[src/rtl/note_sequencer_if.sv]
// Control, pattern-write and playback signals between the step sequencer and its host.
interface note_sequencer_if #(
    parameter int unsigned STEPS_LOG2 = 3
);
    logic                  run;
    logic [7:0]            tempo;
    logic [STEPS_LOG2-1:0] last_step;
    logic                  wr_en;
    logic [STEPS_LOG2-1:0] wr_addr;
    logic [16:0]           wr_data;
    logic [11:0]           osc_count;
    logic                  trig;
    logic [STEPS_LOG2-1:0] step;
    logic                  busy;
    logic                  done;

    modport master (
        output run, tempo, last_step, wr_en, wr_addr, wr_data,
        input  osc_count, trig, step, busy, done
    );

    modport slave (
        input  run, tempo, last_step, wr_en, wr_addr, wr_data,
        output osc_count, trig, step, busy, done
    );
endinterface

[src/rtl/note_sequencer.sv]
// Step sequencer: plays a note/gate pattern as osc_count + ADSR trig for the synth voice.
// Define SEQ_LOOP_EN to wrap after last_step instead of stopping with a done pulse.
//
// state  | meaning
// S_IDLE | stopped, trig low, osc_count holds
// S_LOAD | one cycle: fetch the step, drive note/trig/step
// S_PLAY | count ticks, drop trig at gate end, advance at step end
module note_sequencer #(
    parameter int unsigned PRESCALE   = 262144,
    parameter int unsigned STEPS_LOG2 = 3
) (
    input  logic            clk,
    input  logic            rstn,
    note_sequencer_if.slave bus
);
    localparam int unsigned PW    = $clog2(PRESCALE);
    localparam int unsigned DEPTH = 1 << STEPS_LOG2;
    localparam logic [PW-1:0] PRE_LAST = PW'(PRESCALE - 1);

    typedef enum logic [1:0] {S_IDLE, S_LOAD, S_PLAY} state_e;

    state_e                state_q, state_d;
    logic [PW-1:0]         presc_q, presc_d;
    logic [7:0]            cnt_q, cnt_d;
    logic [STEPS_LOG2-1:0] ptr_q, ptr_d;
    logic [STEPS_LOG2-1:0] step_q, step_d;
    logic [11:0]           osc_q, osc_d;
    logic [3:0]            gate_q, gate_d;
    logic                  trig_q, trig_d;
    logic                  done_q, done_d;
    logic                  hold_q, hold_d;
    logic [16:0]           mem_q [DEPTH];

    logic        tick;
    logic        tie;
    logic        is_last;
    logic [7:0]  tempo_eff;
    logic [7:0]  gate_eff;
    logic [7:0]  cnt_inc;
    logic [16:0] cur;

    always_comb begin
        tick      = (presc_q == PRE_LAST);
        tempo_eff = (bus.tempo == 8'd0) ? 8'd1 : bus.tempo;
        gate_eff  = ({4'd0, gate_q} >= tempo_eff) ? (tempo_eff - 8'd1) : {4'd0, gate_q};
        tie       = (gate_q == 4'hF) && (tempo_eff > 8'd15);
        cnt_inc   = cnt_q + 8'd1;
        is_last   = (ptr_q >= bus.last_step);
        cur       = mem_q[ptr_q];

        state_d = state_q;
        presc_d = tick ? '0 : presc_q + PW'(1);
        cnt_d   = cnt_q;
        ptr_d   = ptr_q;
        step_d  = step_q;
        osc_d   = osc_q;
        gate_d  = gate_q;
        trig_d  = trig_q;
        done_d  = 1'b0;
        hold_d  = hold_q;

        // A one-shot finish keeps the block parked until run is released.
        if (!bus.run) hold_d = 1'b0;

        case (state_q)
            S_IDLE: begin
                trig_d = 1'b0;
                if (bus.run && !hold_q) begin
                    state_d = S_LOAD;
                    ptr_d   = '0;
                    presc_d = '0;
                end
            end
            S_LOAD: begin
                if (!bus.run) begin
                    state_d = S_IDLE;
                    trig_d  = 1'b0;
                end else begin
                    osc_d   = cur[11:0];
                    gate_d  = cur[15:12];
                    trig_d  = !cur[16] && (cur[15:12] != 4'd0);
                    step_d  = ptr_q;
                    cnt_d   = 8'd0;
                    state_d = S_PLAY;
                end
            end
            S_PLAY: begin
                if (!bus.run) begin
                    state_d = S_IDLE;
                    trig_d  = 1'b0;
                end else if (tick) begin
                    cnt_d = cnt_inc;
                    if (!tie && (cnt_inc == gate_eff)) trig_d = 1'b0;
                    if (cnt_inc == tempo_eff) begin
                        if (!is_last) begin
                            ptr_d   = ptr_q + STEPS_LOG2'(1);
                            state_d = S_LOAD;
                        end else begin
`ifdef SEQ_LOOP_EN
                            ptr_d   = '0;
                            state_d = S_LOAD;
`else
                            state_d = S_IDLE;
                            trig_d  = 1'b0;
                            done_d  = 1'b1;
                            hold_d  = 1'b1;
`endif
                        end
                    end
                end
            end
            default: state_d = S_IDLE;
        endcase
    end

    always_ff @(posedge clk) begin
        if (!rstn) begin
            state_q <= S_IDLE;
            presc_q <= '0;
            cnt_q   <= 8'd0;
            ptr_q   <= '0;
            step_q  <= '0;
            osc_q   <= 12'd0;
            gate_q  <= 4'd0;
            trig_q  <= 1'b0;
            done_q  <= 1'b0;
            hold_q  <= 1'b0;
        end else begin
            state_q <= state_d;
            presc_q <= presc_d;
            cnt_q   <= cnt_d;
            ptr_q   <= ptr_d;
            step_q  <= step_d;
            osc_q   <= osc_d;
            gate_q  <= gate_d;
            trig_q  <= trig_d;
            done_q  <= done_d;
            hold_q  <= hold_d;
        end
    end

    // Pattern memory survives reset so a pattern can be replayed after a reset.
    always_ff @(posedge clk) begin
        if (bus.wr_en) mem_q[bus.wr_addr] <= bus.wr_data;
    end

    assign bus.osc_count = osc_q;
    assign bus.trig      = trig_q;
    assign bus.step      = step_q;
    assign bus.busy      = (state_q != S_IDLE);
    assign bus.done      = done_q;
endmodule

[src/flat_wrapper.sv]
// flat-port wrapper written by rule: the top's interface ports become plain ports
module note_sequencer_flat 
#(
    parameter int unsigned PRESCALE   = 262144,
    parameter int unsigned STEPS_LOG2 = 3
)
  (clk, rstn, bus_run, bus_tempo, bus_last_step, bus_wr_en, bus_wr_addr, bus_wr_data, bus_osc_count, bus_trig, bus_step, bus_busy, bus_done);
  note_sequencer_if #(.STEPS_LOG2(STEPS_LOG2)) bus_i ();
  input  logic clk;
  input  logic rstn;
  input wire logic [$bits(bus_i.run)-1:0] bus_run;
  input wire logic [$bits(bus_i.tempo)-1:0] bus_tempo;
  input wire logic [$bits(bus_i.last_step)-1:0] bus_last_step;
  input wire logic [$bits(bus_i.wr_en)-1:0] bus_wr_en;
  input wire logic [$bits(bus_i.wr_addr)-1:0] bus_wr_addr;
  input wire logic [$bits(bus_i.wr_data)-1:0] bus_wr_data;
  output wire logic [$bits(bus_i.osc_count)-1:0] bus_osc_count;
  output wire logic [$bits(bus_i.trig)-1:0] bus_trig;
  output wire logic [$bits(bus_i.step)-1:0] bus_step;
  output wire logic [$bits(bus_i.busy)-1:0] bus_busy;
  output wire logic [$bits(bus_i.done)-1:0] bus_done;
  assign bus_i.run = bus_run;
  assign bus_i.tempo = bus_tempo;
  assign bus_i.last_step = bus_last_step;
  assign bus_i.wr_en = bus_wr_en;
  assign bus_i.wr_addr = bus_wr_addr;
  assign bus_i.wr_data = bus_wr_data;
  assign bus_osc_count = bus_i.osc_count;
  assign bus_trig = bus_i.trig;
  assign bus_step = bus_i.step;
  assign bus_busy = bus_i.busy;
  assign bus_done = bus_i.done;
  note_sequencer #(.PRESCALE(PRESCALE), .STEPS_LOG2(STEPS_LOG2)) u_core (.clk(clk), .rstn(rstn), .bus(bus_i));
endmodule
[config.mk]
export PLATFORM = ihp-sg13g2
export DESIGN_NAME = note_sequencer_flat
export DESIGN_NICKNAME = d
export VERILOG_FILES = /design/src/rtl/note_sequencer_if.sv /design/src/rtl/note_sequencer.sv /design/src/flat_wrapper.sv
export SDC_FILE = /design/constraint.sdc
export NUM_CORES = 1
export LEC_CHECK = 0
export BUFFER_PORTS_ARGS = -buffer_cell sg13g2_buf_1
export CAP_MARGIN = 10
export CORE_MARGIN = 20
export CORE_UTILIZATION = 60
export CTS_CLUSTER_SIZE = 7
export DETAILED_ROUTE_END_ITERATION = 6
export GPL_TIMING_DRIVEN = 0
export PLACE_DENSITY = 0.82
export SLEW_MARGIN = 10
export SYNTH_ARGS = -nofsm -noshare
export SYNTH_HDL_FRONTEND = slang
export SYNTH_SLANG_ARGS = --single-unit
[constraint.sdc]
create_clock -name clk -period 2.1 [get_ports clk]
set_input_delay 0.105 -clock clk [delete_from_list [all_inputs] [get_ports clk]]
set_output_delay 0.105 -clock clk [all_outputs]
set_load 0.02 [all_outputs]
==> flow_summary.yaml, run 1 <==
global_route:
  grt_pass1_vias: 6769
  overflow: 0
  antenna_found_initial: 0
  grt_max_degree: 17
  grt_pass1_wl_um: 46600
  grt_usage_pct: 9.16
clock_tree:
  clock_path_buffers: 3
  cts_root_buf: "buf_8"
  clock_sinks: 192
  clkTransAtPathRegs_ps: 30
  insertion_delay_ps: 380
  htree_levels: 5
  postCtsSetupBuffers: 0
  tritoncts: "built"
  cts-buffers-inserted: 49
critical_path:
  worstRegToRegCells: 10
  slowest_stage: "mux4_1"
  path_class: "reg -> reg"
  end_kind: "flip-flop"
  reg2reg_slack_ps: 200
  start_kind: "flip-flop"
  critical-path-top-delay-family: "buffers and inverters"
  cp.arrival_ps: 2150
  rr_endpoint: "u_core.bus.trig$_SDFFE_PN0P_"
  crit_fanout: 8
  worstPathCellList: "buf_2, buf_1, buf_1, mux2_1, mux4_1, or4_1, a21oi_1, nor2_1, nor4_1, a21oi_1"
  path_buf_inv: 3
  critical_path_required_ps: 2350
  critPathMaxStageDelay_ps: 250
power_and_ir_drop:
  peakVddDrop_v: 0.00404
  power_density_mw_per_mm2: 479
  power_leakage_nw: 603
  p_total_mw: 10.0
logic_synthesis:
  synthTopCellsByArea: "dfrbpq_1 (54%), mux2_1 (16%), mux4_1 (6.6%)"
  synth_comb_area_leader: "multiplexers"
  synthMuxAreaShare_pct: 22.9
  yosysSeqAreaShare_pct: 54.3
  synth_warnings: 1
  synth.distinct_cells: 34
  netlist.area_leader.share_pct: 54.3
  avgSynthCellArea_sq_um: 21.3
  synth_area_sq_mm: 0.0173
  synth_compound_area_share_pct: 4.98
  synthSimpleGateAreaFrac_pct: 11.7
  yosys.area_share.xor_xnor_pct: 2.09
  ys_ff_latch: 192
  yosysTopAreaCell: "dfrbpq_1"
  syn_inst: 813
sta:
  drv_fanout: 1
  final_hold_viol_count: 0
  period_minus_slack_ps: 1900
  fin_skew_ps: 16.9
  rsz0062_at_grt: "no"
  setup_violations: 0
  max_freq_ghz: 0.525
  hold_ws_ps: 26.3
  worst_pin_slew_ps: 368
  period_share_pct: 90.7
  relSlewSlack_pct: 85.3
  slew_viol_final: 0
outcome:
  status: "complete, but fails checks"
  violations: "fanout limit"
placement:
  gp_congestion: 0.513
  portBuffers: 30
  dp.final_hpwl_um: 22000
  place_inst: 1071
floorplanning:
  die_x_um: 210
  initial_core_util_pct: 61.5
  well_tap_count: 0
  io_pins: 53
  fp.dieArea_sq_mm: 0.0441
  rows: 44
  core_sq_mm: 0.0282
  die_h_um: 210
finish:
  final_net_count: 1169
  num-fill-cells: 1149
  area_growth_syn_to_layout_pct: 20.6
  final_cell_mix: "dfrbpq_1 (192), tiehi (192), mux2_1 (156), buf_1 (134), a21oi_1 (56)"
  diodes: 0
  finalNonFillerCells: 1132
  drive_gt1_share_pct: 6.01
routing:
  first_pass_iters: 4
  viasPerCell: 5.72
  drt-initial-drc-count: 356
  vias: 6476
  wirelength_um: 30000
  wl_per_cell_um: 26.5
  postRouteAntennaNets: 0
  drc: 0
worst_hold_path:
  hold_path_startpoint: "bus_wr_data[2]"
  hold_end: "u_core.mem_q[1][2]$_DFFE_PP_"
  hold_depth: 2
  hold_class: "in -> reg"
job:
  drv_cap: 0
what timing repair did:
| action | CTS | global route |
|---|---|---|
| hold buffers | 4 | 8 |
| setup endpoints to repair | 9 | 4 |
| resized for setup | 2 | 1 |
| hold endpoints to repair | 8 | 48 |
| gates cloned | 0 | 0 |
routing by layer:
metal	routed length, um	share of wire, %	vias to the layer above	global-route usage (%)
Metal5	0	0	-	0
Metal4	581	1.9	0	0
Metal3	12500	42	104	13.7
Metal2	16900	56	2889	24.1
Metal1	-	-	3483	-
worst max path at each step:
stage | depth (start not counted) | slack (ps) | to
floorplan | 9 | 570 | u_core.bus.trig$_SDFFE_PN0P_
CTS | 10 | 60 | u_core.bus.osc_count[11]$_SDFFE_PN0P_
detailed placement | 10 | -140 | u_core.bus.osc_count[11]$_SDFFE_PN0P_
finish | 10 | 200 | u_core.bus.trig$_SDFFE_PN0P_
global route | 10 | 50 | u_core.bus.trig$_SDFFE_PN0P_
global placement | 9 | 330 | u_core.bus.trig$_SDFFE_PN0P_
metrics by stage:
stage	setup TNS (ps)	utilization (%)	area (sq um)	setup slack, ps
6_report	0	74.2	20900	196
5_1_grt	0	74.2	20900	47.7
4_1_cts	0	73.7	20800	57.1
3_5_place_dp	-793	68.2	19200	-138
3_3_place_gp	0	67.2	18900	325
2_1_floorplan	0	-	18700	574
cells in the mapped netlist:
cell type / n
nand2b_1: 38
a221oi_1: 8
a21oi_2: 1
tiehi: 1
o21ai_1: 18
and4_1: 4
nor2_1: 54
nor4_2: 2
and2_1: 6
or3_1: 3
buf_2: 9
nor2_2: 1
and3_1: 11
inv_1: 15
nand3_1: 15
xor2_1: 10
or4_1: 3
a22oi_1: 1
buf_8: 1
xnor2_1: 15
a21oi_1: 56
mux4_1: 30
nor3_2: 1
or2_1: 5
buf_1: 70
nand2_1: 46
mux2_1: 156
nand4_1: 13
nor3_1: 9
nor4_1: 6
nor2b_1: 8
dfrbpq_1: 192
a21o_1: 4
or2_2: 1
kinds of logic (layout without fill, tap and decap cells):
kind of cell,count (synthesis),count (layout)
DFF,192,192
AOI/OAI and AO/OA,88,88
muxes,186,186
buffers and inverters,95,223
other,1,192
and+or+nand+nor,226,226
xor gates and xnor gates,25,25
final cells by class:
type                    count  area, sq um  share of cell area (%)
tie cells                 192         1390                    6.66
inverters                  15         81.6                   0.390
flip-flops and latches    192         9410                    45.0
repair buffers             79          688                    3.29
multi-input cells         525         7230                    34.6
plain buffers              80          613                    2.93
clock buffers              49         1500                    7.19
power by group:
| group | internal [mW] | switching [mW] | total (mW) |
|---|---|---|---|
| Clock | 2.26 | 1.11 | 3.38 |
| Combinational | 0.476 | 0.290 | 0.766 |
| Sequential | 5.67 | 0.197 | 5.87 |
| Total | 8.41 | 1.60 | 10.0 |
state kept, by name, indices dropped and copies added, names as in the netlist, 2 cells and up, named ones only:
name,count
u_core.ptr_q,3
u_core.bus.step,3
u_core.bus.osc_count,12
u_core.state_q,2
u_core.cnt_q,8
u_core.gate_q,4
u_core.mem_q,136
u_core.presc_q,18
worst register-to-register path: stages (launching register included):
cell      delay (ps)
dfrbpq_1         170
buf_2            120
buf_1            150
buf_1            240
mux2_1           220
mux4_1           250
or4_1            210
a21oi_1           80
nor2_1            70
nor4_1           170
a21oi_1           90
No activity file was read; power rests on OpenSTA's default activity.
==> run 2: changes to the inputs <==
--- a/config.mk
+++ b/config.mk
@@ -13,6 +13,7 @@
 export DETAILED_ROUTE_END_ITERATION = 6
 export GPL_TIMING_DRIVEN = 0
 export PLACE_DENSITY = 0.82
+export RECOVER_POWER = 100
 export SLEW_MARGIN = 10
 export SYNTH_ARGS = -nofsm -noshare
 export SYNTH_HDL_FRONTEND = slang
==> flow_summary.yaml, run 2 (synthesized netlist as in run 1, its figures left out) <==
outcome:
  status: "complete, but fails checks"
  violations: "fanout limit"
clock_tree:
  clkTransAtPathRegs_ps: 30
  postCtsSetupBuffers: 0
  clock_sinks: 192
  cts_root_buf: "buf_8"
  clock_path_buffers: 3
  htree_levels: 5
  cts-buffers-inserted: 49
  tritoncts: "built"
  insertion_delay_ps: 380
power_and_ir_drop:
  sw_frac_of_total_pct: 16.0
  clkPwrFrac_pct: 33.7
  sequentialPowerShare_pct: 58.6
  peakVddDrop_v: 0.00404
  power_leakage_nw: 603
  switchingPower_mw: 1.60
  p_int_mw: 8.41
  combPwrFrac_pct: 7.7
  power_density_mw_per_mm2: 479
sta:
  slew_viol_final: 0
  final_hold_viol_count: 0
  worst_pin_slew_ps: 384
  period_minus_slack_ps: 1930
  max_freq_ghz: 0.517
  setup_violations: 0
  relSlewSlack_pct: 84.7
  period_share_pct: 92.1
  fin_skew_ps: 16.2
  rsz0062_at_grt: "no"
  fin_tns_setup_ps: 0
  drv_fanout: 1
global_route:
  overflow: 0
  grt_pass1_wl_um: 46600
  grt_pass1_vias: 6769
  grt_usage_pct: 9.16
  antenna_found_initial: 0
  grt_max_degree: 17
worst_hold_path:
  hold_class: "in -> reg"
critical_path:
  crit_fanout: 8
  critical_path_required_ps: 2350
  cp.arrival_ps: 2180
  worstPathCellList: "buf_1, buf_2, buf_2, buf_1, buf_2, mux4_1, nand2_1, a21oi_1, a21oi_1, nor2_1"
  slowest_stage: "mux4_1"
  crit_path_frequent_cell: "buf_2"
  critPathMaxStageDelay_ps: 290
  path_buf_inv: 5
  path_class: "reg -> reg"
  start_kind: "flip-flop"
  critical-path-top-delay-family: "buffers and inverters"
  end_kind: "flip-flop"
floorplanning:
  die_h_um: 210
  well_tap_count: 0
  fp.dieArea_sq_mm: 0.0441
  core_sq_mm: 0.0282
  rows: 44
  io_pins: 53
  initial_core_util_pct: 61.5
  die_x_um: 210
routing:
  drc: 0
  drt-initial-drc-count: 359
  first_pass_iters: 4
  wl_per_cell_um: 26.5
  wirelength_um: 30000
  postRouteAntennaNets: 0
  vias: 6475
  viasPerCell: 5.72
finish:
  top_register: "u_core.mem_q"
  diodes: 0
  final_net_count: 1169
  finalNonFillerCells: 1132
  final_cell_mix: "dfrbpq_1 (192), tiehi (192), mux2_1 (156), buf_1 (137), a21oi_1 (56)"
  drive_gt1_share_pct: 5.65
  final_util_pct: 74.2
  area_growth_syn_to_layout_pct: 20.6
  largest_register_ffs: 136
placement:
  portBuffers: 30
  dp.final_hpwl_um: 22000
  gp_congestion: 0.513
  place_inst: 1071
job:
  drv_cap: 0
## run 2: cell types whose count changed in the layout (fill, tap and decap cells not counted)
cell / change
nor2_2: -1
buf_2: -3
nor2_1: +1
buf_1: +3
## run 2: path summary, 6_finish.rpt
path | start | to | slack [ps] | depth (start not counted)
setup / recovery | flip-flop | u_core.bus.osc_count[11]$_SDFFE_PN0P_ | 170 | 10
hold / removal | bus_wr_data[2] | u_core.mem_q[1][2]$_DFFE_PP_ | 30 | 2
setup reg to reg | flip-flop | u_core.bus.osc_count[11]$_SDFFE_PN0P_ | 170 | 10
hold reg to reg | u_core.hold_q$_SDFF_PN0_ | u_core.hold_q$_SDFF_PN0_ | 290 | 2
## run 2: power by group through the flow
stage / registers (mW) / logic [mW] / clock network, mW
floorplan: 5.84 / 0.614 / 0
global placement: 5.89 / 0.706 / 0
detailed placement: 5.91 / 0.737 / 0
CTS: 5.87 / 0.752 / 3.39
global route: 5.91 / 0.840 / 3.55
finish: 5.87 / 0.767 / 3.37
## run 2: repair_timing
action,in CTS,in global routing
hold buffers,4,8
cloned,0,0
hold endpoints to repair,8,48
resized for setup,2,1
endpoints found under the setup margin,9,4
## run 2: cell type report
| type | count | area, sq um |
|---|---|---|
| buffer | 80 | 608 |
| clock buffer | 49 | 1500 |
| fill | 1151 | 7280 |
| inverter | 15 | 81.6 |
| multi-input combinational | 525 | 7220 |
| sequential | 192 | 9410 |
| tie | 192 | 1390 |
| timing repair buffer | 79 | 688 |
## run 2: worst reg2reg max path: cells and delay by family (launching register included)
kind                   cells  stage delay (ps)
buffers and inverters      5             1050
AO/OA/AOI/OAI              2              220
multiplexers               1              290
AND/OR/NAND/NOR            2              100
flip-flops                 1              170
## run 2: per-layer routing
| metal | up-vias | global-route usage, % | wire, um |
|---|---|---|---|
| Metal5 | - | 0 | 0 |
| Metal4 | 0 | 0 | 521 |
| Metal3 | 95 | 13.7 | 12500 |
| Metal2 | 2897 | 24.1 | 17000 |
| Metal1 | 3483 | - | - |
## run 2: through the flow
step / area [sq um] / setup WS, ps / power [mW] / hold WS [ps]
3_3_place_gp: 18900 / 325 / 6.60 / 284
3_5_place_dp: 19200 / -138 / 6.65 / 287
4_1_cts: 20800 / 57.1 / 10.0 / 0.822
2_1_floorplan: 18700 / 574 / 6.45 / 267
6_report: 20900 / 166 / 10.0 / 28.6
5_1_grt: 20900 / 34.2 / 10.3 / 15.7
==> run 3: changes to the inputs <==
--- a/config.mk
+++ b/config.mk
@@ -8,11 +8,11 @@
 export BUFFER_PORTS_ARGS = -buffer_cell sg13g2_buf_1
 export CAP_MARGIN = 10
 export CORE_MARGIN = 20
-export CORE_UTILIZATION = 60
+export CORE_UTILIZATION = 35
+export CTS_BUF_LIST = sg13g2_buf_8 sg13g2_buf_16
 export CTS_CLUSTER_SIZE = 7
 export DETAILED_ROUTE_END_ITERATION = 6
 export GPL_TIMING_DRIVEN = 0
-export PLACE_DENSITY = 0.82
 export RECOVER_POWER = 100
 export SLEW_MARGIN = 10
 export SYNTH_ARGS = -nofsm -noshare
==> flow_summary.yaml, run 3 (synthesized netlist as in run 1, its figures left out) <==
critical_path:
  crit_fanout: 8
  path_class: "reg -> reg"
  reg2reg_slack_ps: 170
  path_buf_inv: 3
  slowest_stage: "buf_1"
  critPathMaxStageDelay_ps: 250
  end_kind: "flip-flop"
  start_kind: "flip-flop"
  critical-path-top-delay-family: "buffers and inverters"
  cp.arrival_ps: 2190
  critical_path_required_ps: 2350
  worstPathCellList: "buf_2, buf_1, buf_1, mux2_1, mux4_1, or4_1, a21oi_1, nor2_1, nor4_1, a21oi_1"
global_route:
  grt_pass1_vias: 6880
  grt_usage_pct: 6.17
  grt_pass1_wl_um: 48800
  antenna_found_initial: 0
  grt_max_degree: 17
  overflow: 0
sta:
  setup_violations: 0
  fin_skew_ps: 6.85
  hold_ws_ps: 25.1
  slew_viol_final: 0
  period_share_pct: 92.1
  worst_pin_slew_ps: 406
  max_freq_ghz: 0.517
  relSlewSlack_pct: 83.8
  final_hold_viol_count: 0
  fin_tns_setup_ps: 0
  setup_slack_ps: 165
  rsz0062_at_grt: "no"
  period_minus_slack_ps: 1930
  drv_fanout: 1
finish:
  drive_gt1_share_pct: 5.87
  final_net_count: 1162
  largest_register_ffs: 136
  area_growth_syn_to_layout_pct: 19.9
  stdcell_area_sq_mm: 0.0208
  diodes: 0
  finalNonFillerCells: 1125
  num-fill-cells: 2876
  final_cell_mix: "dfrbpq_1 (192), tiehi (192), mux2_1 (156), buf_1 (135), a21oi_1 (56)"
  final_util_pct: 42.7
  top_register: "u_core.mem_q"
routing:
  wirelength_um: 31600
  drc: 0
  first_pass_iters: 4
  wl_per_cell_um: 28.1
  vias: 6435
  viasPerCell: 5.72
  postRouteAntennaNets: 0
  drt-initial-drc-count: 264
clock_tree:
  postCtsSetupBuffers: 0
  clkTransAtPathRegs_ps: 30
  clock_sinks: 192
  tritoncts: "built"
  insertion_delay_ps: 370
  cts_root_buf: "buf_8"
  cts-buffers-inserted: 49
  htree_levels: 5
  clock_path_buffers: 3
power_and_ir_drop:
  switchingPower_mw: 1.61
  p_int_mw: 8.40
  power_leakage_nw: 1870
  p_total_mw: 10.0
  power_density_mw_per_mm2: 482
  clkPwrFrac_pct: 33.9
  sequentialPowerShare_pct: 58.5
  combPwrFrac_pct: 7.5
  peakVddDrop_v: 0.00505
  sw_frac_of_total_pct: 16.1
placement:
  gp_congestion: 0.491
  dpl_cell_area_sq_mm: 0.0192
  dp.final_hpwl_um: 23600
  dp_slack_ps: -182
  portBuffers: 30
  place_inst: 1071
floorplanning:
  core_sq_mm: 0.0487
  rows: 58
  die_h_um: 263
  io_pins: 53
  initial_core_util_pct: 35.6
  die_x_um: 263
  well_tap_count: 0
  fp.dieArea_sq_mm: 0.0689
worst_hold_path:
  hold_class: "in -> reg"
outcome:
  violations: "fanout limit"
  status: "complete, but fails checks"
job:
  drv_cap: 0
## run 3: changes by cell type in the layout (fill, tap and decap cells not counted)
cell and delta:
nor4_1 +1, nor2_1 -1, buf_1 -2, nor4_2 -1, dlygate4sd3_1 -7, nor2_2 +1, buf_2 +2
## run 3: power groups by stage
stage / logic (mW) / registers [mW] / clock network [mW]
detailed placement: 0.741 / 5.91 / 0
global route: 0.832 / 5.91 / 3.59
floorplan: 0.614 / 5.84 / 0
CTS: 0.753 / 5.87 / 3.43
finish: 0.754 / 5.86 / 3.40
global placement: 0.717 / 5.89 / 0
## run 3: path summary, 6_finish.rpt
check | from | endpoint | cells after the start
worst max-delay path | flip-flop | u_core.bus.trig$_SDFFE_PN0P_ | 10
worst min-delay path | bus_wr_data[12] | u_core.mem_q[7][12]$_DFFE_PP_ | 2
worst max register to register | flip-flop | u_core.bus.trig$_SDFFE_PN0P_ | 10
worst min register to register | u_core.bus.osc_count[7]$_SDFFE_PN0P_ | u_core.bus.osc_count[7]$_SDFFE_PN0P_ | 2
## run 3: layout make-up
type	count	area (sq um)	share of cell area, %
Buffer	80	611	2.94
Multi-Input combinational cell	525	7220	34.7
Inverter	15	81.6	0.393
Timing Repair Buffer	72	573	2.76
Clock buffer	49	1500	7.24
Tie cell	192	1390	6.70
Sequential cell	192	9410	45.2
## run 3: repair_timing
item	in CTS	in global routing
gates resized for setup	3	0
setup endpoints to repair	9	0
hold endpoints to repair	18	0
hold buffers	5	0
## run 3: worst reg2reg max path, stage delays in order (launching register included)
cell	delay, ps
dfrbpq_1	170
buf_2	120
buf_1	140
buf_1	250
mux2_1	230
mux4_1	240
or4_1	210
a21oi_1	80
nor2_1	80
nor4_1	200
a21oi_1	100
## run 3: metal layers
layer / up-vias / global-route usage (%) / wire, um
Metal4: 0 / 0.0252 / 627
Metal5: - / 0 / 0
Metal3: 109 / 10.1 / 14100
Metal2: 2855 / 15.0 / 16900
Metal1: 3471 / - / -
